Note: the PDK is modified. The flow below ran on IHP SG13G2 with a modified .lib file, in which the cells' delays, pin capacitances and power were randomly rescaled. The results are therefore not those of the original IHP SG13G2. The other PDK files (.lef, .gds, wire RC) are unchanged.

### config.mk
export PLATFORM = ihp-sg13g2
export DESIGN_NAME = ad9361_cmos_tx
export DESIGN_NICKNAME = d
export VERILOG_FILES = /design/src/rtl/ad9361_cmos_tx.sv
export SDC_FILE = /design/constraint.sdc
export NUM_CORES = 1
export LEC_CHECK = 0
export BUFFER_PORTS_ARGS = -buffer_cell sg13g2_buf_2
export CORE_MARGIN = 22
export CORE_UTILIZATION = 50
export CTS_CLUSTER_DIAMETER = 50
export CTS_CLUSTER_SIZE = 8
export DETAILED_ROUTE_END_ITERATION = 10
export LIB_FILES = /design/modified/sg13g2_stdcell_typ_1p20V_25C.lib
export PLACE_DENSITY = 0.72
export SETUP_SLACK_MARGIN = 0.4
export SYNTH_ARGS = -nofsm -noshare
export SYNTH_HDL_FRONTEND = slang
export SYNTH_SLANG_ARGS = --single-unit
### constraint.sdc
create_clock -name clk -period 1.3 [get_ports clk]
set_input_delay 0.065 -clock clk [delete_from_list [all_inputs] [get_ports clk]]
set_output_delay 0.065 -clock clk [all_outputs]
set_load 0.02 [all_outputs]
### src/rtl/ad9361_cmos_tx.sv
// ad9361_cmos_tx
//   Dual-port CMOS transmit handler for one AD9361 running in 2T mode.
//   Sample pairs for channel 0 and channel 1 arrive on a valid/ready stream
//   and are buffered in a small FIFO. The block sequences TXNRX/ENABLE in
//   ENSM pulse mode and produces rising/falling-edge data and frame words
//   that drive external ODDR primitives on the P0/P1/FB_CLK pins.
//
//   Optional feature macro: AD9361_TX_TEST_TONE_EN
//     When defined, adds input test_mode. While test_mode=1 in RUN, the FIFO
//     is bypassed and a 12-bit ramp (P0) and its complement (P1) are sent.
//
// Ports
//   clk            data clock, all logic on the rising edge
//   reset          synchronous, active-high
//   start          level: 1 = transmit, 0 = return to idle
//   test_mode      (only with AD9361_TX_TEST_TONE_EN) ramp test tone select
//   in_valid       sample pair valid
//   in_ready       FIFO can accept (registered)
//   in_i0/in_q0    channel 0 I/Q
//   in_i1/in_q1    channel 1 I/Q
//   tx_data_p0_r/f P0 (I) word for rising/falling edge
//   tx_data_p1_r/f P1 (Q) word for rising/falling edge
//   tx_frame_r/f   frame word for rising/falling edge
//   txnrx, enable  AD9361 control pins
//   active         high while in RUN
//   underrun_count saturating count of RUN cycles with an empty FIFO
module ad9361_cmos_tx #(
  parameter int FIFO_DEPTH     = 4,
  parameter int STARTUP_DELAY  = 16,
  parameter int ENABLE_CYCLES  = 4,
  parameter int UNDERRUN_WIDTH = 16
) (
  input  logic                      clk,
  input  logic                      reset,
  input  logic                      start,
`ifdef AD9361_TX_TEST_TONE_EN
  input  logic                      test_mode,
`endif
  input  logic                      in_valid,
  output logic                      in_ready,
  input  logic signed [11:0]        in_i0,
  input  logic signed [11:0]        in_q0,
  input  logic signed [11:0]        in_i1,
  input  logic signed [11:0]        in_q1,
  output logic signed [11:0]        tx_data_p0_r,
  output logic signed [11:0]        tx_data_p0_f,
  output logic signed [11:0]        tx_data_p1_r,
  output logic signed [11:0]        tx_data_p1_f,
  output logic                      tx_frame_r,
  output logic                      tx_frame_f,
  output logic                      txnrx,
  output logic                      enable,
  output logic                      active,
  output logic [UNDERRUN_WIDTH-1:0] underrun_count
);

  localparam int DATA_W  = 12;
  localparam int AW      = (FIFO_DEPTH > 1) ? $clog2(FIFO_DEPTH) : 1;
  localparam int DLY_MAX = (STARTUP_DELAY > ENABLE_CYCLES) ? STARTUP_DELAY : ENABLE_CYCLES;
  localparam int CNT_W   = $clog2(DLY_MAX + 1);

  localparam logic [CNT_W-1:0] SETUP_LAST = CNT_W'(STARTUP_DELAY - 1);
  localparam logic [CNT_W-1:0] EN_LAST    = CNT_W'(ENABLE_CYCLES - 1);
  localparam logic [AW:0]      FULL_CNT   = (AW + 1)'(FIFO_DEPTH);

  typedef enum logic [2:0] {
    IDLE, SETUP, EN_ON, RUN, EN_OFF, HOLD
  } state_t;

  state_t state, state_n;
  logic [CNT_W-1:0] dly_cnt;

  logic [4*DATA_W-1:0] mem [FIFO_DEPTH];
  logic [AW-1:0]       wr_ptr, rd_ptr;
  logic [AW:0]         count, cnt_n;

  logic                push, pop, run_n, ready_n, und_inc;
  logic                vld_p0;
  logic [4*DATA_W-1:0] head_p0;
  logic signed [DATA_W-1:0] p0r_p1, p0f_p1, p1r_p1, p1f_p1;

`ifdef AD9361_TX_TEST_TONE_EN
  logic [DATA_W-1:0] ramp;
`endif

  // Sequencer: IDLE/RUN wait on start, the pulse and hold states are timed.
  always_comb begin
    state_n = state;
    case (state)
      IDLE:    if (start)                state_n = SETUP;
      SETUP:   if (dly_cnt == SETUP_LAST) state_n = EN_ON;
      EN_ON:   if (dly_cnt == EN_LAST)    state_n = RUN;
      RUN:     if (!start)               state_n = EN_OFF;
      EN_OFF:  if (dly_cnt == EN_LAST)    state_n = HOLD;
      HOLD:    if (dly_cnt == SETUP_LAST) state_n = IDLE;
      default:                           state_n = IDLE;
    endcase
  end

  // Stage p0: FIFO head and next-cycle control, all outputs are computed from
  // state_n so the registered words line up with the active flag.
  always_comb begin
    run_n   = (state_n == RUN);
    vld_p0  = (count != '0);
    head_p0 = mem[rd_ptr];
    push    = in_valid && in_ready;
    pop     = run_n && vld_p0;
`ifdef AD9361_TX_TEST_TONE_EN
    if (test_mode) pop = 1'b0;
`endif
    cnt_n   = count + (AW + 1)'(push) - (AW + 1)'(pop);
    ready_n = ((state_n == SETUP) || (state_n == EN_ON) || run_n) && (cnt_n != FULL_CNT);
`ifdef AD9361_TX_TEST_TONE_EN
    if (run_n && test_mode) ready_n = 1'b0;
`endif

    p0r_p1  = '0;
    p0f_p1  = '0;
    p1r_p1  = '0;
    p1f_p1  = '0;
    und_inc = 1'b0;
    if (run_n) begin
`ifdef AD9361_TX_TEST_TONE_EN
      if (test_mode) begin
        p0r_p1 = ramp;
        p0f_p1 = ramp;
        p1r_p1 = ~ramp;
        p1f_p1 = ~ramp;
      end else
`endif
      if (vld_p0) begin
        // entry layout {i0, q0, i1, q1}: ch0 on the rising edge, ch1 on falling
        p0r_p1 = head_p0[4*DATA_W-1:3*DATA_W];
        p1r_p1 = head_p0[3*DATA_W-1:2*DATA_W];
        p0f_p1 = head_p0[2*DATA_W-1:DATA_W];
        p1f_p1 = head_p0[DATA_W-1:0];
      end else begin
        und_inc = 1'b1;
      end
    end
  end

  // FIFO storage carries no reset; occupancy is tracked by the control block.
  always_ff @(posedge clk) begin
    if (push) mem[wr_ptr] <= {in_i0, in_q0, in_i1, in_q1};
  end

  // Stage p1: registered control and output words.
  always_ff @(posedge clk) begin
    if (reset) begin
      state          <= IDLE;
      dly_cnt        <= '0;
      wr_ptr         <= '0;
      rd_ptr         <= '0;
      count          <= '0;
      in_ready       <= 1'b0;
      txnrx          <= 1'b0;
      enable         <= 1'b0;
      active         <= 1'b0;
      tx_frame_r     <= 1'b0;
      tx_frame_f     <= 1'b0;
      tx_data_p0_r   <= '0;
      tx_data_p0_f   <= '0;
      tx_data_p1_r   <= '0;
      tx_data_p1_f   <= '0;
      underrun_count <= '0;
    end else begin
      state <= state_n;
      if (state_n != state) dly_cnt <= '0;
      else if (state inside {SETUP, EN_ON, EN_OFF, HOLD}) dly_cnt <= dly_cnt + CNT_W'(1);

      // Entering IDLE discards anything left over from the previous burst.
      if (state_n == IDLE) begin
        wr_ptr <= '0;
        rd_ptr <= '0;
        count  <= '0;
      end else begin
        if (push) wr_ptr <= wr_ptr + AW'(1);
        if (pop)  rd_ptr <= rd_ptr + AW'(1);
        count <= cnt_n;
      end

      in_ready     <= ready_n;
      txnrx        <= (state_n != IDLE);
      enable       <= (state_n == EN_ON) || (state_n == EN_OFF);
      active       <= run_n;
      tx_frame_r   <= run_n;
      tx_frame_f   <= 1'b0;
      tx_data_p0_r <= p0r_p1;
      tx_data_p0_f <= p0f_p1;
      tx_data_p1_r <= p1r_p1;
      tx_data_p1_f <= p1f_p1;
      if (und_inc && (underrun_count != '1)) underrun_count <= underrun_count + UNDERRUN_WIDTH'(1);
    end
  end

`ifdef AD9361_TX_TEST_TONE_EN
  // Ramp restarts from 0 on every entry into RUN and wraps naturally.
  always_ff @(posedge clk) begin
    if (reset) ramp <= '0;
    else if (!run_n) ramp <= '0;
    else if (test_mode) ramp <= ramp + DATA_W'(1);
  end
`endif

endmodule
### ihp-sg13g2_excerpts/config.mk
# Excerpt of ihp-sg13g2/config.mk
# A value set with ?= is a default, which the design's own settings replace.
export DONT_USE_CELLS += \
sg13g2_lgcp_1 \
sg13g2_sighold \
sg13g2_slgcp_1 \
sg13g2_dfrbp_2
export CORE_MARGIN ?= 17.5
export PLACE_DENSITY ?= 0.65
export MIN_ROUTING_LAYER    ?= Metal2
export MAX_ROUTING_LAYER    ?= Metal5
### ihp-sg13g2_excerpts/tech.lef
# Excerpt of ihp-sg13g2/lef/sg13g2_tech.lef
LAYER Metal2
  TYPE ROUTING ;
  DIRECTION VERTICAL ;
  PITCH 0.48 ;
  WIDTH 0.20 ;
END Metal2
LAYER Metal3
  TYPE ROUTING ;
  DIRECTION HORIZONTAL ;
  PITCH 0.42 ;
  WIDTH 0.20 ;
END Metal3
LAYER Metal4
  TYPE ROUTING ;
  DIRECTION VERTICAL ;
  PITCH 0.48 ;
  WIDTH 0.20 ;
END Metal4
LAYER Metal5
  TYPE ROUTING ;
  DIRECTION HORIZONTAL ;
  PITCH 0.42 ;
  WIDTH 0.20 ;
END Metal5
# Excerpt of ihp-sg13g2/lef/sg13g2_stdcell.lef
SITE CoreSite
  CLASS CORE ;
  SIZE 0.48 BY 3.78 ;
END CoreSite
### ihp-sg13g2_excerpts/setRC.tcl
# Excerpt of ihp-sg13g2/setRC.tcl
# Resistance in kohm and capacitance in pF, per um of wire. Final timing uses extracted values instead.
set_layer_rc -layer Metal2 -resistance 2.53519E-03 -capacitance 1.69121E-04
set_layer_rc -layer Metal3 -resistance 1.54329E-03 -capacitance 1.82832E-04
set_layer_rc -layer Metal4 -resistance 6.31424E-04 -capacitance 1.66454E-04
set_layer_rc -layer Metal5 -resistance 6.84051E-04 -capacitance 8.57431E-05
set_wire_rc -signal -resistance 2.07259E-03 -capacitance 1.73072E-04
set_wire_rc -clock -resistance 2.48603E-03 -capacitance 1.44812E-04
### ihp-sg13g2_excerpts/modified/cells.lib
/* modified .lib (not the original values) */
/* An excerpt, not the whole library; the values are the modified ones that the flow read. It holds,
   for a selection of cell families, the type with the most instances after synthesis of the first
   run. It also covers part of the worst setup path after layout of the first run. Delay tables are
   given for some arcs of that path, cut to the rows and columns near its slews and loads. Further
   tables are examples, with their first few index points only. Other cells, attributes and tables
   are omitted. */
/* /design/modified/sg13g2_stdcell_typ_1p20V_25C.lib (modified) */
library (sg13g2_stdcell_typ_1p20V_25C) {
  delay_model : table_lookup;
  capacitive_load_unit (1,pf);
  leakage_power_unit : "1pW";
  time_unit : "1ns";
  voltage_unit : "1V";
  nom_voltage : 1.2;
  power_lut_template (POWER_7x7ds1) {
    variable_1 : input_transition_time;
    variable_2 : total_output_net_capacitance;
  }
  lu_table_template (TIMING_DELAY_7x7ds1) {
    variable_1 : input_net_transition;
    variable_2 : total_output_net_capacitance;
  }
  power_lut_template (passive_POWER_7x1ds1) {
    variable_1 : input_transition_time;
  }
  cell (sg13g2_a21oi_1) {
    area : 9.072;
    cell_leakage_power : 85.8578;
    pin (Y) {
      direction : "output";
      function : "!((A1*A2)+B1)";
      timing () {
        related_pin : "A1";
        timing_sense : negative_unate;
        timing_type : combinational;
        cell_rise (TIMING_DELAY_7x7ds1) {
          index_1 ("0.0186, 0.0966, 0.174");
          index_2 ("0.001, 0.0234");
          values ( \
            "0.0652052, 0.248397", \
            "0.10098, 0.293515", \
            "0.120564, 0.331448" \
          );
        }
      }
    }
    pin (A1) {
      direction : "input";
      capacitance : 0.00220016;
    }
    pin (A2) {
      direction : "input";
      capacitance : 0.00222613;
    }
    pin (B1) {
      direction : "input";
      capacitance : 0.00210115;
    }
  }
  cell (sg13g2_and3_1) {
    area : 12.7008;
    cell_leakage_power : 127.596;
    pin (X) {
      direction : "output";
      function : "(A*B*C)";
    }
    pin (A) {
      direction : "input";
      capacitance : 0.00187643;
    }
    pin (B) {
      direction : "input";
      capacitance : 0.00186066;
    }
    pin (C) {
      direction : "input";
      capacitance : 0.00186664;
    }
  }
  cell (sg13g2_and4_1) {
    area : 14.5152;
    pin (X) {
      direction : "output";
      function : "(A*B*C*D)";
      timing () {
        related_pin : "A";
        timing_sense : positive_unate;
        timing_type : combinational;
        cell_rise (TIMING_DELAY_7x7ds1) {
          index_1 ("0.0186, 0.0966");
          index_2 ("0.001, 0.0234, 0.039");
          values ( \
            "0.151331, 0.261545, 0.32215", \
            "0.191334, 0.302459, 0.362957" \
          );
        }
      }
    }
    pin (A) {
      direction : "input";
      capacitance : 0.00175363;
    }
    pin (B) {
      direction : "input";
      capacitance : 0.00184688;
    }
    pin (C) {
      direction : "input";
      capacitance : 0.00184348;
    }
    pin (D) {
      direction : "input";
      capacitance : 0.00184937;
    }
  }
  cell (sg13g2_buf_1) {
    area : 7.2576;
    cell_leakage_power : 91.5631;
    pin (X) {
      direction : "output";
      function : "A";
    }
    pin (A) {
      direction : "input";
      capacitance : 0.00215022;
    }
  }
  cell (sg13g2_buf_2) {
    area : 9.072;
    pin (X) {
      direction : "output";
      function : "A";
      timing () {
        related_pin : "A";
        timing_sense : positive_unate;
        timing_type : combinational;
        cell_rise (TIMING_DELAY_7x7ds1) {
          index_1 ("0.0186, 0.0966, 0.174, 0.3294");
          index_2 ("0.001, 0.0468");
          values ( \
            "0.0605538, 0.136298", \
            "0.100989, 0.177901", \
            "0.127152, 0.205663", \
            "0.165015, 0.248094" \
          );
        }
      }
    }
    pin (A) {
      direction : "input";
      capacitance : 0.0024883;
    }
  }
  cell (sg13g2_dfrbpq_1) {
    area : 48.9888;
    cell_leakage_power : 428.833;
    pin (Q) {
      direction : "output";
      function : "IQ";
    }
    pin (CLK) {
      direction : "input";
      capacitance : 0.00240962;
      internal_power () {
        rise_power (passive_POWER_7x1ds1) {
          index_1 ("0.0186, 0.0966, 0.174");
          values ( \
            "0.0133666, 0.0128992, 0.0129311" \
          );
        }
      }
    }
    pin (D) {
      direction : "input";
      capacitance : 0.00123507;
    }
    pin (RESET_B) {
      direction : "input";
      capacitance : 0.00442539;
    }
    ff (IQ,IQN) {
      clear : "RESET_B'";
      clocked_on : "CLK";
      next_state : "D";
    }
  }
  cell (sg13g2_dfrbpq_2) {
    area : 50.8032;
    pin (Q) {
      direction : "output";
      function : "IQ";
      timing () {
        related_pin : "CLK";
        timing_sense : non_unate;
        timing_type : rising_edge;
        cell_fall (TIMING_DELAY_7x7ds1) {
          index_1 ("0.0186, 0.0966");
          index_2 ("0.001, 0.0468, 0.078");
          values ( \
            "0.136773, 0.187919, 0.216667", \
            "0.167586, 0.218673, 0.247452" \
          );
        }
      }
    }
    pin (CLK) {
      direction : "input";
      capacitance : 0.00241778;
    }
    pin (D) {
      direction : "input";
      capacitance : 0.00123825;
    }
    pin (RESET_B) {
      direction : "input";
      capacitance : 0.00446373;
    }
    ff (IQ,IQN) {
      clear : "RESET_B'";
      clocked_on : "CLK";
      next_state : "D";
    }
  }
  cell (sg13g2_inv_1) {
    area : 5.4432;
    cell_leakage_power : 42.2121;
    pin (Y) {
      direction : "output";
      function : "!(A)";
      timing () {
        related_pin : "A";
        timing_sense : negative_unate;
        timing_type : combinational;
        cell_rise (TIMING_DELAY_7x7ds1) {
          index_1 ("0.0186, 0.0966");
          index_2 ("0.001, 0.0234, 0.039");
          values ( \
            "0.0176856, 0.0730113, 0.110198", \
            "0.0342567, 0.109546, 0.148214" \
          );
        }
      }
    }
    pin (A) {
      direction : "input";
      capacitance : 0.00278143;
    }
  }
  cell (sg13g2_mux2_1) {
    area : 18.144;
    cell_leakage_power : 268.51;
    pin (X) {
      direction : "output";
      function : "(!S*A0)+(S*A1)";
      timing () {
        related_pin : "A0";
        timing_sense : positive_unate;
        timing_type : combinational;
        cell_rise (TIMING_DELAY_7x7ds1) {
          index_1 ("0.0186, 0.0966");
          index_2 ("0.001, 0.0234, 0.039");
          values ( \
            "0.0855388, 0.162, 0.210062", \
            "0.12399, 0.200812, 0.248977" \
          );
        }
      }
      internal_power () {
        related_pin : "S";
        rise_power (POWER_7x7ds1) {
          index_1 ("0.0186, 0.0966, 0.174");
          index_2 ("0.001, 0.0234");
          values ( \
            "0.0127982, 0.0133349", \
            "0.0126695, 0.0131789", \
            "0.0126255, 0.0130351" \
          );
        }
      }
    }
    pin (A0) {
      direction : "input";
      capacitance : 0.00269713;
    }
    pin (A1) {
      direction : "input";
      capacitance : 0.00279807;
    }
    pin (S) {
      direction : "input";
      capacitance : 0.0048988;
    }
  }
  cell (sg13g2_nand4_1) {
    area : 10.8864;
    cell_leakage_power : 101.645;
    pin (Y) {
      direction : "output";
      function : "!(A*B*C*D)";
      timing () {
        related_pin : "A";
        timing_sense : negative_unate;
        timing_type : combinational;
        cell_rise (TIMING_DELAY_7x7ds1) {
          index_1 ("0.0186, 0.0966, 0.174");
          index_2 ("0.001, 0.0234, 0.039");
          values ( \
            "0.0196232, 0.0653417, 0.0964721", \
            "0.0378182, 0.0964786, 0.128549", \
            "0.0468516, 0.121308, 0.156956" \
          );
        }
      }
    }
    pin (A) {
      direction : "input";
      capacitance : 0.0027849;
    }
    pin (B) {
      direction : "input";
      capacitance : 0.00292003;
    }
    pin (C) {
      direction : "input";
      capacitance : 0.0029382;
    }
    pin (D) {
      direction : "input";
      capacitance : 0.00290936;
    }
  }
  cell (sg13g2_nor2b_1) {
    area : 9.072;
    cell_leakage_power : 128.955;
    pin (Y) {
      direction : "output";
      function : "!(A+!B_N)";
      internal_power () {
        related_pin : "B_N";
        rise_power (POWER_7x7ds1) {
          index_1 ("0.0186, 0.0966, 0.174");
          index_2 ("0.001, 0.0234");
          values ( \
            "0.00366731, 0.00380789", \
            "0.00358357, 0.00376351", \
            "0.00355554, 0.00372081" \
          );
        }
      }
    }
    pin (A) {
      direction : "input";
      capacitance : 0.00254343;
    }
    pin (B_N) {
      direction : "input";
      capacitance : 0.00197136;
    }
  }
  cell (sg13g2_nor4_1) {
    area : 10.8864;
    pin (Y) {
      direction : "output";
      function : "!(A+B+C+D)";
      timing () {
        related_pin : "A";
        timing_sense : negative_unate;
        timing_type : combinational;
        cell_fall (TIMING_DELAY_7x7ds1) {
          index_1 ("0.0186, 0.0966, 0.174");
          index_2 ("0.001, 0.0234, 0.039");
          values ( \
            "0.0229893, 0.0656695, 0.0934565", \
            "0.049895, 0.103008, 0.132069", \
            "0.0665646, 0.132351, 0.165628" \
          );
        }
      }
    }
    pin (A) {
      direction : "input";
      capacitance : 0.00259847;
    }
    pin (B) {
      direction : "input";
      capacitance : 0.00261261;
    }
    pin (C) {
      direction : "input";
      capacitance : 0.00258593;
    }
    pin (D) {
      direction : "input";
      capacitance : 0.00246435;
    }
  }
  cell (sg13g2_o21ai_1) {
    area : 9.072;
    cell_leakage_power : 115.242;
    pin (Y) {
      direction : "output";
      function : "!((A1+A2)*B1)";
      timing () {
        related_pin : "A1";
        timing_sense : negative_unate;
        timing_type : combinational;
        cell_rise (TIMING_DELAY_7x7ds1) {
          index_1 ("0.0186, 0.0966");
          index_2 ("0.001, 0.0234");
          values ( \
            "0.0648363, 0.216918", \
            "0.0924879, 0.248351" \
          );
        }
      }
    }
    pin (A1) {
      direction : "input";
      capacitance : 0.00252866;
    }
    pin (A2) {
      direction : "input";
      capacitance : 0.00250545;
    }
    pin (B1) {
      direction : "input";
      capacitance : 0.00240722;
    }
  }
  cell (sg13g2_or3_1) {
    area : 12.7008;
    cell_leakage_power : 132.896;
    pin (X) {
      direction : "output";
      function : "(A+B+C)";
      timing () {
        related_pin : "A";
        timing_sense : positive_unate;
        timing_type : combinational;
        cell_fall (TIMING_DELAY_7x7ds1) {
          index_1 ("0.0186, 0.0966");
          index_2 ("0.001, 0.0234");
          values ( \
            "0.126317, 0.197514", \
            "0.151974, 0.223318" \
          );
        }
      }
    }
    pin (A) {
      direction : "input";
      capacitance : 0.00233481;
    }
    pin (B) {
      direction : "input";
      capacitance : 0.00227487;
    }
    pin (C) {
      direction : "input";
      capacitance : 0.00216277;
    }
  }
  cell (sg13g2_tiehi) {
    area : 7.2576;
    cell_leakage_power : 54.0015;
    pin (L_HI) {
      direction : "output";
      function : "1";
    }
  }
  cell (sg13g2_xor2_1) {
    area : 14.5152;
    cell_leakage_power : 138.613;
    pin (X) {
      direction : "output";
      function : "(A^B)";
      timing () {
        related_pin : "A";
        timing_sense : non_unate;
        timing_type : combinational;
        cell_rise (TIMING_DELAY_7x7ds1) {
          index_1 ("0.0186, 0.0966, 0.174");
          index_2 ("0.001, 0.0234, 0.039");
          values ( \
            "0.0692969, 0.224987, 0.331619", \
            "0.103061, 0.264045, 0.371024", \
            "0.123723, 0.296923, 0.404798" \
          );
        }
      }
    }
    pin (A) {
      direction : "input";
      capacitance : 0.00413659;
    }
    pin (B) {
      direction : "input";
      capacitance : 0.00369764;
    }
  }
}
# results with the modified .lib
-- Word-level counts from Yosys, hierarchy flattened
Memories as Yosys holds them, arrays and structs flattened. A register that Yosys moved wholly into a read port is not among the register bits.
Cells that the tools add are included.
- flip-flop bits (word level): 35
- bits in latches: 0
- memory bits (writable): 192
- memory bits (read-only): 0
- bits of input ports: 52
- output and inout port bits: 70
- logic and storage cells: 59
- memories kept: 1
- add/subtract/negate cells: 6
- multipliers: 0
- divide/modulo/power cells: 0
- $lt $le $gt $ge: 0
- equality and inequality tests: 14
- shift-type cells: 0
- multiplexer cells: 11
- bitwise gates (word level): 2
- reductions and logical operators: 15
- memories (memory ; depth ; bits a word ; read ports ; clocked after memory_dff ; write ports ; RTL line ; source):
    mem ; 4 ; 48 ; 1 ; 1 ; 1 ; 73 ; logic [4*DATA_W-1:0] mem [FIFO_DEPTH];
- operators by type and width (operator ; number):
    $mux W3 ; 6
    $pmux W3 S6 ; 1
    $add A16 B1 Y16 const B ; 1
    $ne A16 B16 Y1 const B ; 1
    $eq A3 B2 Y1 const B ; 4
    $eq A3 B3 Y1 const B ; 3
    $eq A3 B1 Y1 const B ; 2
    $logic_not A3 Y1 ; 2
    $reduce_bool A3 Y1 ; 2
    $add A5 B1 Y5 const B ; 1
    $eq A5 B2 Y1 const B ; 1
    $eq A5 B4 Y1 const B ; 1
    $add A2 B1 Y2 const B ; 2
    $logic_and A1 B1 Y1 ; 4
    $mux W1 ; 4
    $reduce_bool A4 Y1 ; 1
    $reduce_or A2 Y1 ; 2
    $add A3 B1 Y3 ; 1
    $logic_or A1 B1 Y1 ; 3
    $ne A3 B3 Y1 ; 1
    $ne A3 B3 Y1 const B ; 1
    $reduce_or A3 Y1 ; 1
    $sub A3 B1 Y3 ; 1
    $not A1 Y1 ; 2

-- Logic depth before layout (Yosys ltp)
Gate-level depths: netlist of the first run.
- depth in word-level cells: 8
- mapped depth: 9

-- Worst setup path after synthesis of the first run
No wires, ideal clock.
- kind: register -> register
- start: reg underrun_count[2]
- end: reg underrun_count[14]
- library setup time: 0.121 ns
- arrival: 1.094 ns
- required time: 1.179 ns
- path slack: 0.085 ns
- cell stages (with the launch flop): 7
- period minus slack after synthesis: 1.215 ns
- path through: dfrbpq_1 -> and4_1 -> buf_2 -> and4_1 -> nand4_1 -> or2_1 -> a221oi_1
- longest elaborated chain between the ends: 2
- elaborated cells on any way between the ends: 3
- ends and longest elaborated chain (what ; RTL line ; source):
    from (decl) ; 54 ; output logic [UNDERRUN_WIDTH-1:0] underrun_count
    from (signal assigned) ; 193 ; if (und_inc && (underrun_count != '1)) underrun_count <= underrun_count + UNDERRUN_WIDTH'(1);
    branches (longest 2 deep; another with $add A16 B1 Y16) ; -- ;
Parallel ways; which one is timed is not known.
A chain may end at the register's enable or synchronous reset.

-- Worst setup path after layout of the first run
- start: reg dly_cnt[3]
- end: reg in_ready
- longest elaborated chain between the ends: 8
- elaborated cells on any way between the ends: 16
- ends and longest elaborated chain (what ; RTL line ; source):
    from (decl) ; 71 ; logic [CNT_W-1:0] dly_cnt;
    from (signal assigned) ; 170 ; else if (state inside {SETUP, EN_ON, EN_OFF, HOLD}) dly_cnt <= dly_cnt + CNT_W'(1);
    $eq A5 B4 Y1 or $eq A5 B2 Y1 (tied branches) ; -- ;
    $mux W3 (on tied branches) ; -- ;
    $pmux W3 S6 * ; 89 ; case (state)
    $eq A3 B2 Y1 ; 103 ; run_n = (state_n == RUN);
    $logic_and A1 B1 Y1 ; 107 ; pop = run_n && vld_p0;
    $sub A3 B1 Y3 ; 111 ; cnt_n = count + (AW + 1)'(push) - (AW + 1)'(pop);
    $ne A3 B3 Y1 ; 112 ; ready_n = ((state_n == SETUP) || (state_n == EN_ON) || run_n) && (cnt_n != FULL_CNT);
    $logic_and A1 B1 Y1 * ; 112 ;
    to (signal assigned) ; 183 ; in_ready <= ready_n;
    to (decl) ; 40 ; output logic in_ready,
Mark *: on every way between the ends. The rest lies on a longest branch, timed or not.

-- Cells and area after synthesis of the first run, for the excerpt's cell types
- cells by type (library cell ; number ; total area (um2)):
    dfrbpq_1 ; 275 ; 13471.9
    mux2_1 ; 193 ; 3501.8
    nor2b_1 ; 48 ; 435.5
    buf_1 ; 30 ; 217.7
    buf_2 ; 23 ; 208.7
    a21oi_1 ; 17 ; 154.2
    o21ai_1 ; 16 ; 145.2
    inv_1 ; 12 ; 65.3
    xor2_1 ; 11 ; 159.7
    or3_1 ; 11 ; 139.7
    nand4_1 ; 11 ; 119.8
    and3_1 ; 5 ; 63.5
    nor4_1 ; 5 ; 54.4
    and4_1 ; 3 ; 43.5
    tiehi ; 1 ; 7.3
    other types (20) ; 147 ; 2823.2
    total ; 808 ; 21611.3

-- Worst setup path after layout of the first run, arc by arc
Loads are pin plus wire capacitance. Wire resistance can move a delay away from a plain table lookup.
- kind: register -> register
- launch clock arrival: 0.3360 ns
- arcs (library cell ; arc ; edges ; input wire delay (ns) ; input transition (ns) ; load capacitance (pF) ; arc delay (ns) ; output arrival (ns)):
    dfrbpq_2 ; CLK to Q ; rise to fall ; 0.0000 ; 0.0256 ; 0.0064 ; 0.1456 ; 0.4816
    or3_1 ; A to X ; fall to fall ; 0.0000 ; 0.0201 ; 0.0086 ; 0.1509 ; 0.6325
    o21ai_1 ; A1 to Y ; fall to rise ; 0.0001 ; 0.0469 ; 0.0066 ; 0.1132 ; 0.7458
    buf_2 ; A to X ; rise to rise ; 0.0000 ; 0.0995 ; 0.0230 ; 0.1387 ; 0.8845
    buf_2 ; A to X ; rise to rise ; 0.0001 ; 0.0629 ; 0.0203 ; 0.1155 ; 1.0002
    and3_1 ; B to X ; rise to rise ; 0.0002 ; 0.0564 ; 0.0061 ; 0.1746 ; 1.1751
    and4_1 ; A to X ; rise to rise ; 0.0000 ; 0.0591 ; 0.0033 ; 0.1834 ; 1.3585
    nor4_1 ; A to Y ; rise to fall ; 0.0000 ; 0.0531 ; 0.0024 ; 0.0379 ; 1.3964
- arrival: 1.3965 ns
- required time: 1.5426 ns
- path slack: 0.1461 ns

# results with the modified .lib
==> impl_metrics.yaml, run 1 <==
run_status:
  status: "finished, final reports clean"
timing:
  min_period_ns: 1.15
  hold_violations: 0
  fmaxAchievable_ghz: 0.867
  drv_fanout: 0
  rsz0062_at_grt: "yes"
  setup_violations: 0
  fin_worst_skew_ns: 0.00987
  maxSlewViolCount: 0
  finalCritPeriodShare: 0.888
  relSlewSlack: 0.878
  finalSetupTns_ns: 0
  worstMarginPinSlew_ns: 0.307
job:
  cap_viol_max_count: 0
grt:
  first_global_vias: 8045
  grt_usage: 0.0745
  grt_pass1_wl_mm: 55.2
  grt_overflow: 0
  grt_max_degree: 9
  antenna_found_initial: 0
pwr:
  pwr_density_cell_nw_per_um2: 821
  power_leakage_nw: 938
  finalPower_mw: 25.0
  peakVddDrop_v: 0.0101
routing:
  ant_nets: 0
  wl_metal4_um: 252
  dr.max_layer_used: "Metal4"
  wl_per_cell_um: 25.5
  drc: 0
  wl_metal2_mm: 20.7
  routed_via_density: 5.13
  first_iter_violations: 214
  drt-pass1-iter-count: 4
  drt_wl_total_mm: 36.2
  vias: 7282
  wl_metal3_mm: 15.2
layout:
  syn2layout_area_growth_pct: 41.1
  drive_gt1_frac: 0.257
  final_core_util: 0.721
  nets: 1440
  nFillCells: 1661
  antenna_cells: 0
  fin_cells: 1419
floorplanning:
  start_util: 0.511
  die_area_um2: 63500
  fp.dieW_um: 252
  die_y_um: 252
  coreArea_um2: 42300
  pin_count: 122
  num_tap_cells: 0
  rows: 54
critical_path:
  start_kind: "flip-flop"
  arrival_ns: 1.40
  r2r_end: "in_ready"
  critPathMaxFanout: 4
  r2r-start: "dly_cnt[3]"
  critPathKind: "reg -> reg"
  cp_data_required_time_ns: 1.54
  end_kind: "flip-flop"
  reg2regPathDepth: 7
  ff2ff_setup_slack_ns: 0.15
worst_hold_path:
  holdPathEnd: "state[0]"
  hold_start: "reset"
  hold_class: "in -> reg"
  whs_path_depth: 3
logic_synthesis:
  yosysTopAreaCell: "dfrbpq_1"
  synth_area_um2: 21600
  ys_types: 35
  synthCells: 808
  ys.warnings.count: 1
  synth_top_cells_by_area: "dfrbpq_1, mux2_1, mux4_1, nor2b_1, nor2_1"
  yosysSeqAreaShare: 0.623
  postSynthAreaPerCell_um2: 26.7
  synthFlopType: "dfrbpq_1"
  yosys_register_bits: 275
  netlist.area_leader.share: 0.623
place:
  io_buffers: 120
  place_congestion: 0.500
  dpl.hpwl_mm: 24.9
  dp.cells: 1214
cts:
  clock-root-buffer: "buf_8"
  clkLatencyLatePin_ns: 0.34
  clock-sinks: 275
  clkTransAtPathRegs_ns: 0.03
  numCtsBuffers: 50
  htree_levels: 3
  cts_tree: "done"
  max-clock-path-buffers: 3
## metrics by stage
stage	area, um2	hold slack, ns	setup slack, ns
2_1_floorplan	24100	0.189	0.140
3_3_place_gp	25000	0.270	0.105
3_5_place_dp	25000	0.280	0.0586
4_1_cts	29500	0.0276	0.165
5_1_grt	30500	0.0479	0.0928
6_report	30500	0.0672	0.146
## layout make-up
| type | count | area [um2] | area share |
|---|---|---|---|
| timing repair buffer | 318 | 4600 | 0.151 |
| multi-input combinational | 455 | 7660 | 0.251 |
| clock inverter | 9 | 65.3 | 0.00214 |
| sequential | 275 | 13500 | 0.443 |
| clock buffer | 74 | 2600 | 0.0852 |
| inverter | 12 | 76.2 | 0.00250 |
| tie | 276 | 2000 | 0.0657 |
## layout by cell type (no fill, tap or decap), drive strengths merged, types with 16 or more instances in the layout
| cell | count |
|---|---|
| a21oi | 17 |
| buf | 342 |
| dfrbpq | 275 |
| dlygate4sd3 | 50 |
| inv | 21 |
| mux2 | 193 |
| mux4 | 48 |
| nor2 | 32 |
| nor2b | 48 |
| o21ai | 16 |
| tiehi | 275 |
## cells in the mapped netlist, types with 3 or more instances
library cell,n
nand3_1,10
inv_1,12
nand2_1,11
nor2_1,31
dfrbpq_1,275
and2_1,5
and4_1,3
or3_1,11
buf_4,8
buf_2,23
nor3_1,6
mux2_1,193
and3_1,5
o21ai_1,16
xnor2_1,8
buf_8,3
nor4_1,5
a21oi_1,17
buf_1,30
nand4_1,11
nor2b_1,48
or2_1,5
xor2_1,11
mux4_1,48
## where the power goes
group | total (mW) | internal [mW] | switching [mW]
combinational | 1.63 | 1.23 | 0.395
sequential | 15.2 | 15.0 | 0.230
clock | 8.16 | 5.59 | 2.58
total | 25.0 | 21.8 | 3.20
## worst max-delay path by stage
stage	startpoint	endpoint	slack [ns]	depth (start not counted)
final	dly_cnt[3]	in_ready	0.15	7
after global routing	dly_cnt[2]	underrun_count[14]	0.09	7
after CTS	dly_cnt[3]	underrun_count[14]	0.17	7
after detailed placement	state[0]	underrun_count[14]	0.06	7
after global placement	state[0]	tx_data_p1_r[2]	0.11	7
after floorplan	underrun_count[3]	underrun_count[14]	0.14	6
## sequential cells by signal (all words and copies together) (netlist names), 3 cells and up
| name | flops |
|---|---|
| tx_data_p0_r | 12 |
| tx_data_p0_f | 12 |
| dly_cnt | 5 |
| tx_data_p1_f | 12 |
| state | 3 |
| tx_data_p1_r | 12 |
| count | 3 |
| mem | 192 |
| underrun_count | 16 |
## critical path, cell delays in order, from the launching register on
cell,delay [ns]
dfrbpq_2,0.15
or3_1,0.15
o21ai_1,0.11
buf_2,0.14
buf_2,0.12
and3_1,0.17
and4_1,0.18
nor4_1,0.04
## kinds of logic (layout without fill, tap and decap cells)
family | after synthesis | in the layout | synth area share
buf+inv | 76 | 413 | 0.0314
mux | 241 | 241 | 0.247
flops | 275 | 275 | 0.623
xor+xnor | 19 | 19 | 0.0128
compound gates | 36 | 36 | 0.0158
other cells | 2 | 276 | 0.000672
simple gates | 159 | 159 | 0.0693
## per-layer routing
layer | vias up | GRT usage
Metal5 | - | 0
Metal1 | 4077 | -
Metal4 | 0 | 0
Metal2 | 3168 | 0.189
Metal3 | 37 | 0.116
## timing repair
action / in CTS / in global routing
hold buffers: 50 / 0
endpoints found under the hold margin: 196 / 0
setup buffers: 32 / 40
resized for setup: 110 / 76
pin swaps: 17 / 17
endpoints found under the setup margin: 257 / 245
gates cloned: 0 / 0
Note: power is estimated with default switching activity, not from simulation.
==> run 2: changes to the inputs <==
- BUFFER_PORTS_ARGS: -buffer_cell sg13g2_buf_2 -> not set
- DONT_BUFFER_PORTS: not set -> 1
- PLACE_DENSITY: 0.72 -> 0.68
# results with the modified .lib
==> run 2 against run 1 <==
Against the previous run:
- the flow now finishes with violations (negative hold slack)
- cell area shrank 3.2%
- critical path depth is the same
- non-clock buffer count shrank 132
- fmax shrank 5.3%
- routed wire length shrank 0.58%
- sequential share of layout area grew 1.5 points
- highest routed layer unchanged
==> impl_metrics.yaml, run 2 (synthesis results as in run 1) <==
routing:
  wl_metal3_mm: 15.3
  wl_metal4_um: 305
  wl_per_cell_um: 28.2
  drt_wl_total_mm: 36.0
  drc: 0
  wl_metal2_mm: 20.4
  vias: 7062
  first_iter_violations: 258
  ant_nets: 0
  routed_via_density: 5.54
  drt-pass1-iter-count: 4
timing:
  rsz0062_at_grt: "yes"
  fmaxAchievable_ghz: 0.820
  worstMarginPinSlew_ns: 0.229
  drv_fanout: 0
  timing.hold.ws_ns: -0.222
  min_period_ns: 1.22
  relSlewSlack: 0.909
  maxSlewViolCount: 0
  setup_ws_ns: 0.0811
  setup_violations: 0
  hold_violations: 23
  fin_worst_skew_ns: 0.00845
  finalCritPeriodShare: 0.938
pwr:
  power_switching_mw: 3.05
  comb_power_share: 0.065
  clkPwrFrac: 0.300
  pwr_density_cell_nw_per_um2: 814
  p_int_mw: 21.0
  p_seq_frac: 0.635
  peakVddDrop_v: 0.0153
  swShare: 0.127
  power_leakage_nw: 983
critical_path:
  critPathBufInv: 2
  reg2regPathDepth: 7
  slowest_stage: "mux2_1"
  r2r_end: "underrun_count[13]"
  critPathTopFamily: "simple AND/OR/NAND/NOR gates"
  critPathKind: "reg -> reg"
  arrival_ns: 1.44
  worst-path-stages: 7
  critPathMaxFanout: 8
  start_kind: "flip-flop"
  ff2ff_setup_slack_ns: 0.08
  end_kind: "flip-flop"
  r2r-start: "dly_cnt[3]"
  cp_data_required_time_ns: 1.53
  crit_path_max_incr_delay_ns: 0.19
  cp_cell_sequence: "or3_1 > o21ai_1 > buf_2 > nand3_1 > buf_8 > nor3_2 > mux2_1"
layout:
  syn2layout_area_growth_pct: 36.6
  largest_reg_flops: 192
  final_cell_mix: "tiehi, dfrbpq_1, mux2_1"
  nets: 1307
  antenna_cells: 0
  final_common_cell: "tiehi"
  top_regs: "mem x192, underrun_count x16"
  top_register: "mem"
  final_core_util: 0.697
  drive_gt1_frac: 0.182
grt:
  antenna_found_initial: 0
  grt_pass1_wl_mm: 55.0
  grt_max_degree: 24
  first_global_vias: 7753
  grt_overflow: 0
  grt_usage: 0.0750
cts:
  clkLatencyLatePin_ns: 0.33
  clock-root-buffer: "buf_8"
  numCtsBuffers: 49
  clock-sinks: 275
  cts_tree: "done"
  clkTransAtPathRegs_ns: 0.03
  htree_levels: 3
  holdBufCountCts: 51
  max-clock-path-buffers: 3
place:
  dpl.hpwl_mm: 25.1
  io_buffers: 0
  dp_slack_ns: 0.00643
  place_congestion: 0.493
floorplanning:
  die_area_um2: 63500
  coreArea_um2: 42300
  die_y_um: 252
  rows: 54
  start_util: 0.511
  pin_count: 122
  fp.dieW_um: 252
  num_tap_cells: 0
run_status:
  violations: "negative hold slack"
  status: "finished with violations"
worst_hold_path:
  hold_class: "in -> reg"
  holdPathEnd: "underrun_count[8]"
  hold_start: "reset"
  whs_path_depth: 1
job:
  cap_viol_max_count: 0
-- run 2: cell count changes in the layout (fill, tap and decap cells not counted), moves of 3 or more --
cell    previous run  this run
buf_1             58        43
buf_16            71        85
buf_2            153        29
buf_4              7         3
buf_8             53        39
inv_2              9         3
inv_4              2         5
-- run 2: worst max-delay path by stage --
stage,slack (ns),start,endpoint
after global routing,-0.01,dly_cnt[3],tx_data_p1_r[1]
after CTS,0.09,dly_cnt[3],underrun_count[3]
final,0.08,dly_cnt[3],underrun_count[13]
after global placement,0.04,dly_cnt[3],underrun_count[11]
after detailed placement,0.006,dly_cnt[3],underrun_count[11]
after floorplan,0.14,underrun_count[3],underrun_count[14]
-- run 2: metal layers --
| layer | part of all wire | vias to the layer above | global-route usage |
|---|---|---|---|
| Metal1 | - | 3812 | - |
| Metal2 | 0.57 | 3189 | 0.191 |
| Metal3 | 0.42 | 61 | 0.117 |
| Metal4 | 0.0085 | 0 | 0 |
| Metal5 | 0 | - | 0 |
-- run 2: power by group through the flow --
stage | registers (mW) | clock network, mW | logic (mW)
6_report | 15.3 | 7.21 | 1.57
5_1_grt | 15.3 | 7.63 | 1.68
4_1_cts | 15.3 | 7.30 | 1.48
3_5_place_dp | 15.4 | 0 | 1.27
3_3_place_gp | 15.4 | 0 | 1.27
2_1_floorplan | 15.3 | 0 | 1.19
-- run 2: metrics by stage --
| step | instances | area (um2) | TNS (ns) | total power [mW] |
|---|---|---|---|---|
| 3_5_place_dp | 1100 | 23800 | 0 | 16.6 |
| 4_1_cts | 1262 | 28600 | 0 | 24.0 |
| 3_3_place_gp | 1100 | 23800 | 0 | 16.6 |
| 6_report | 1275 | 29500 | 0 | 24.0 |
| 5_1_grt | 1275 | 29500 | -0.0293 | 24.6 |
| 2_1_floorplan | 1082 | 24100 | 0 | 16.5 |
-- run 2: layout make-up --
cell class | count | area (um2)
multi-input cells | 455 | 7650
tie cells | 276 | 2000
fillers | 1699 | 12800
clock inverters | 7 | 65.3
inverters | 12 | 70.8
flip-flops and latches | 275 | 13500
repair buffers | 186 | 4010
clock buffers | 64 | 2210
-- run 2: what timing repair did --
action	in CTS	in global routing
gates cloned	0	0
endpoints found under the hold margin	224	31
pin swaps	16	16
setup buffers	40	13
gates resized for setup	144	90
setup endpoints to repair	255	264
-- run 2: worst register-to-register path, delay by kind of cell, from the launching register on --
family / cells / stage delay, ns
multiplexers: 1 / 0.19
AO/OA/AOI/OAI: 1 / 0.16
buffers and inverters: 2 / 0.29
flip-flops: 1 / 0.14
AND/OR/NAND/NOR: 3 / 0.34
==> run 3: changes to the inputs <==
--- a/config.mk
+++ b/config.mk
@@ -6,4 +6,5 @@
 export NUM_CORES = 1
 export LEC_CHECK = 0
+export CORE_ASPECT_RATIO = 1.4
 export CORE_MARGIN = 22
 export CORE_UTILIZATION = 50
==> constraint.sdc (replaced) <==
create_clock -name clk -period 1.3 [get_ports clk]
set_input_delay 0.065 -clock clk [delete_from_list [all_inputs] [get_ports clk]]
set_output_delay 0.065 -clock clk [all_outputs]
set_load 0.05 [all_outputs]
# results with the modified .lib
==> run 3 against run 2 <==
Against the previous run:
- the flow still finishes with violations (negative hold slack)
- clock power down 2%
- non-clock buffer count grew 17
- clock skew about the same
- critical path depth is 1 lower
- via count decreased by 3.1%
- largest cell class unchanged
- largest power group unchanged
==> impl_metrics.yaml, run 3 (synthesis results as in run 1) <==
run_status:
  status: "finished with violations"
  violations: "negative hold slack"
timing:
  worstMarginPinSlew_ns: 0.377
  maxSlewViolCount: 0
  finalCritPeriodShare: 0.921
  fmaxAchievable_ghz: 0.835
  timing.hold.ws_ns: -0.219
  rsz0062_at_grt: "yes"
  setup_violations: 0
  finalSetupTns_ns: 0
  fin_worst_skew_ns: 0.00822
  hold_violations: 25
  drv_fanout: 0
  relSlewSlack: 0.850
  min_period_ns: 1.20
floorplanning:
  coreArea_um2: 42400
  rows: 64
  fp.dieW_um: 220
  num_tap_cells: 0
  pin_count: 122
  die_area_um2: 63700
  die_y_um: 290
  start_util: 0.510
routing:
  first_iter_violations: 272
  drc: 0
  vias: 6843
  drt_wl_total_mm: 35.8
  routed_via_density: 5.34
  wl_per_cell_um: 27.9
  drt-pass1-iter-count: 5
  ant_nets: 0
pwr:
  p_seq_frac: 0.639
  power_switching_mw: 2.96
  pwr_density_cell_nw_per_um2: 812
  clkPwrFrac: 0.296
  power_leakage_nw: 988
  swShare: 0.124
  p_int_mw: 20.9
  comb_power_share: 0.065
  peakVddDrop_v: 0.00836
  finalPower_mw: 23.9
grt:
  grt_overflow: 0
  antenna_found_initial: 0
  grt_pass1_wl_mm: 54.4
  grt_usage: 0.0737
  grt_max_degree: 24
  first_global_vias: 7671
worst_hold_path:
  hold_start: "reset"
  holdPathEnd: "underrun_count[4]"
  hold_class: "in -> reg"
  whs_path_depth: 1
layout:
  antenna_cells: 0
  nets: 1321
  drive_gt1_frac: 0.171
  multi_input_area_um2: 7620
  final_core_util: 0.693
  nFillCells: 1744
  final_cell_mix: "tiehi, dfrbpq_1, mux2_1"
  largest_reg_flops: 192
  top_register: "mem"
  fin_cells: 1282
  top_regs: "mem x192, underrun_count x16"
  syn2layout_area_growth_pct: 35.9
  final_common_cell: "tiehi"
  final-seq-area_um2: 13500
critical_path:
  start_kind: "flip-flop"
  critPathKind: "reg -> reg"
  cp_data_required_time_ns: 1.53
  end_kind: "flip-flop"
  ff2ff_setup_slack_ns: 0.10
  arrival_ns: 1.43
  r2r-start: "underrun_count[0]"
  reg2regPathDepth: 6
  r2r_end: "underrun_count[15]"
  critPathMaxFanout: 3
cts:
  htree_levels: 3
  clkTransAtPathRegs_ns: 0.03
  clkLatencyLatePin_ns: 0.33
  clock-root-buffer: "buf_8"
  holdBufCountCts: 50
  cts_tree: "done"
  clock-sinks: 275
  max-clock-path-buffers: 3
  numCtsBuffers: 46
job:
  cap_viol_max_count: 0
place:
  io_buffers: 0
  dp.cells: 1104
  place_congestion: 0.496
  dpl.hpwl_mm: 25.0
-- run 3: changes by cell type in the layout (fill, tap and decap cells not counted), moves of 4 or more --
cell      delta
buf_16       -4
nor2b_1     +12
inv_4        -5
nor2b_2     -12
dfrbpq_1     -7
dfrbpq_2     +7
buf_1       +18
-- run 3: final cells by class --
cell class,count,area share
clock buffer,60,0.0744
sequential,275,0.460
tie,276,0.0682
multi-input combinational,455,0.259
timing repair buffer,203,0.136
clock inverter,1,0.000247
inverter,12,0.00229
-- run 3: timing repair --
| item | CTS | global route |
|---|---|---|
| setup buffers | 38 | 29 |
| resized for setup | 150 | 73 |
| pin swaps | 19 | 21 |
| setup endpoints to repair | 254 | 273 |
| gates cloned | 0 | 0 |
| endpoints found under the hold margin | 224 | 31 |
-- run 3: how the worst max path moves through the flow --
stage | from | to | cells after the start
3_3_place_gp | dly_cnt[3] | underrun_count[3] | 7
5_1_grt | state[0] | underrun_count[13] | 7
4_1_cts | dly_cnt[3] | underrun_count[9] | 7
3_5_place_dp | dly_cnt[3] | underrun_count[3] | 7
2_1_floorplan | underrun_count[0] | underrun_count[14] | 6
6_report | underrun_count[0] | underrun_count[15] | 6
-- run 3: power by group through the flow --
| stage | combinational (mW) | sequential (mW) | clock (mW) |
|---|---|---|---|
| after floorplan | 1.20 | 15.3 | 0 |
| after global placement | 1.26 | 15.4 | 0 |
| after detailed placement | 1.27 | 15.4 | 0 |
| after CTS | 1.48 | 15.3 | 7.17 |
| after global routing | 1.65 | 15.3 | 7.48 |
| final | 1.54 | 15.3 | 7.06 |
-- run 3: routing by layer --
| layer | routed length (um) | part of all wire | track usage | up-vias |
|---|---|---|---|---|
| Metal2 | 20800 | 0.58 | 0.192 | 2985 |
| Metal3 | 14800 | 0.41 | 0.112 | 36 |
| Metal5 | 0 | 0 | 0 | - |
| Metal4 | 196 | 0.0055 | 0 | 0 |
| Metal1 | - | - | - | 3822 |
-- run 3: metrics by stage --
step	instance area, um2	worst slack [ns]	hold slack (ns)
final	29400	0.102	-0.219
after global routing	29400	0.0295	-0.273
after CTS	28300	0.146	-0.247
after detailed placement	23900	0.0230	0.121
after global placement	23900	0.0525	0.117
after floorplan	24200	0.0810	0.189
-- run 3: critical path, stage by stage, from the launching register on --
cell,delay (ns)
dfrbpq_2,0.15
and4_1,0.23
and4_1,0.25
nand4_1,0.11
buf_2,0.12
o21ai_1,0.11
and2_1,0.14
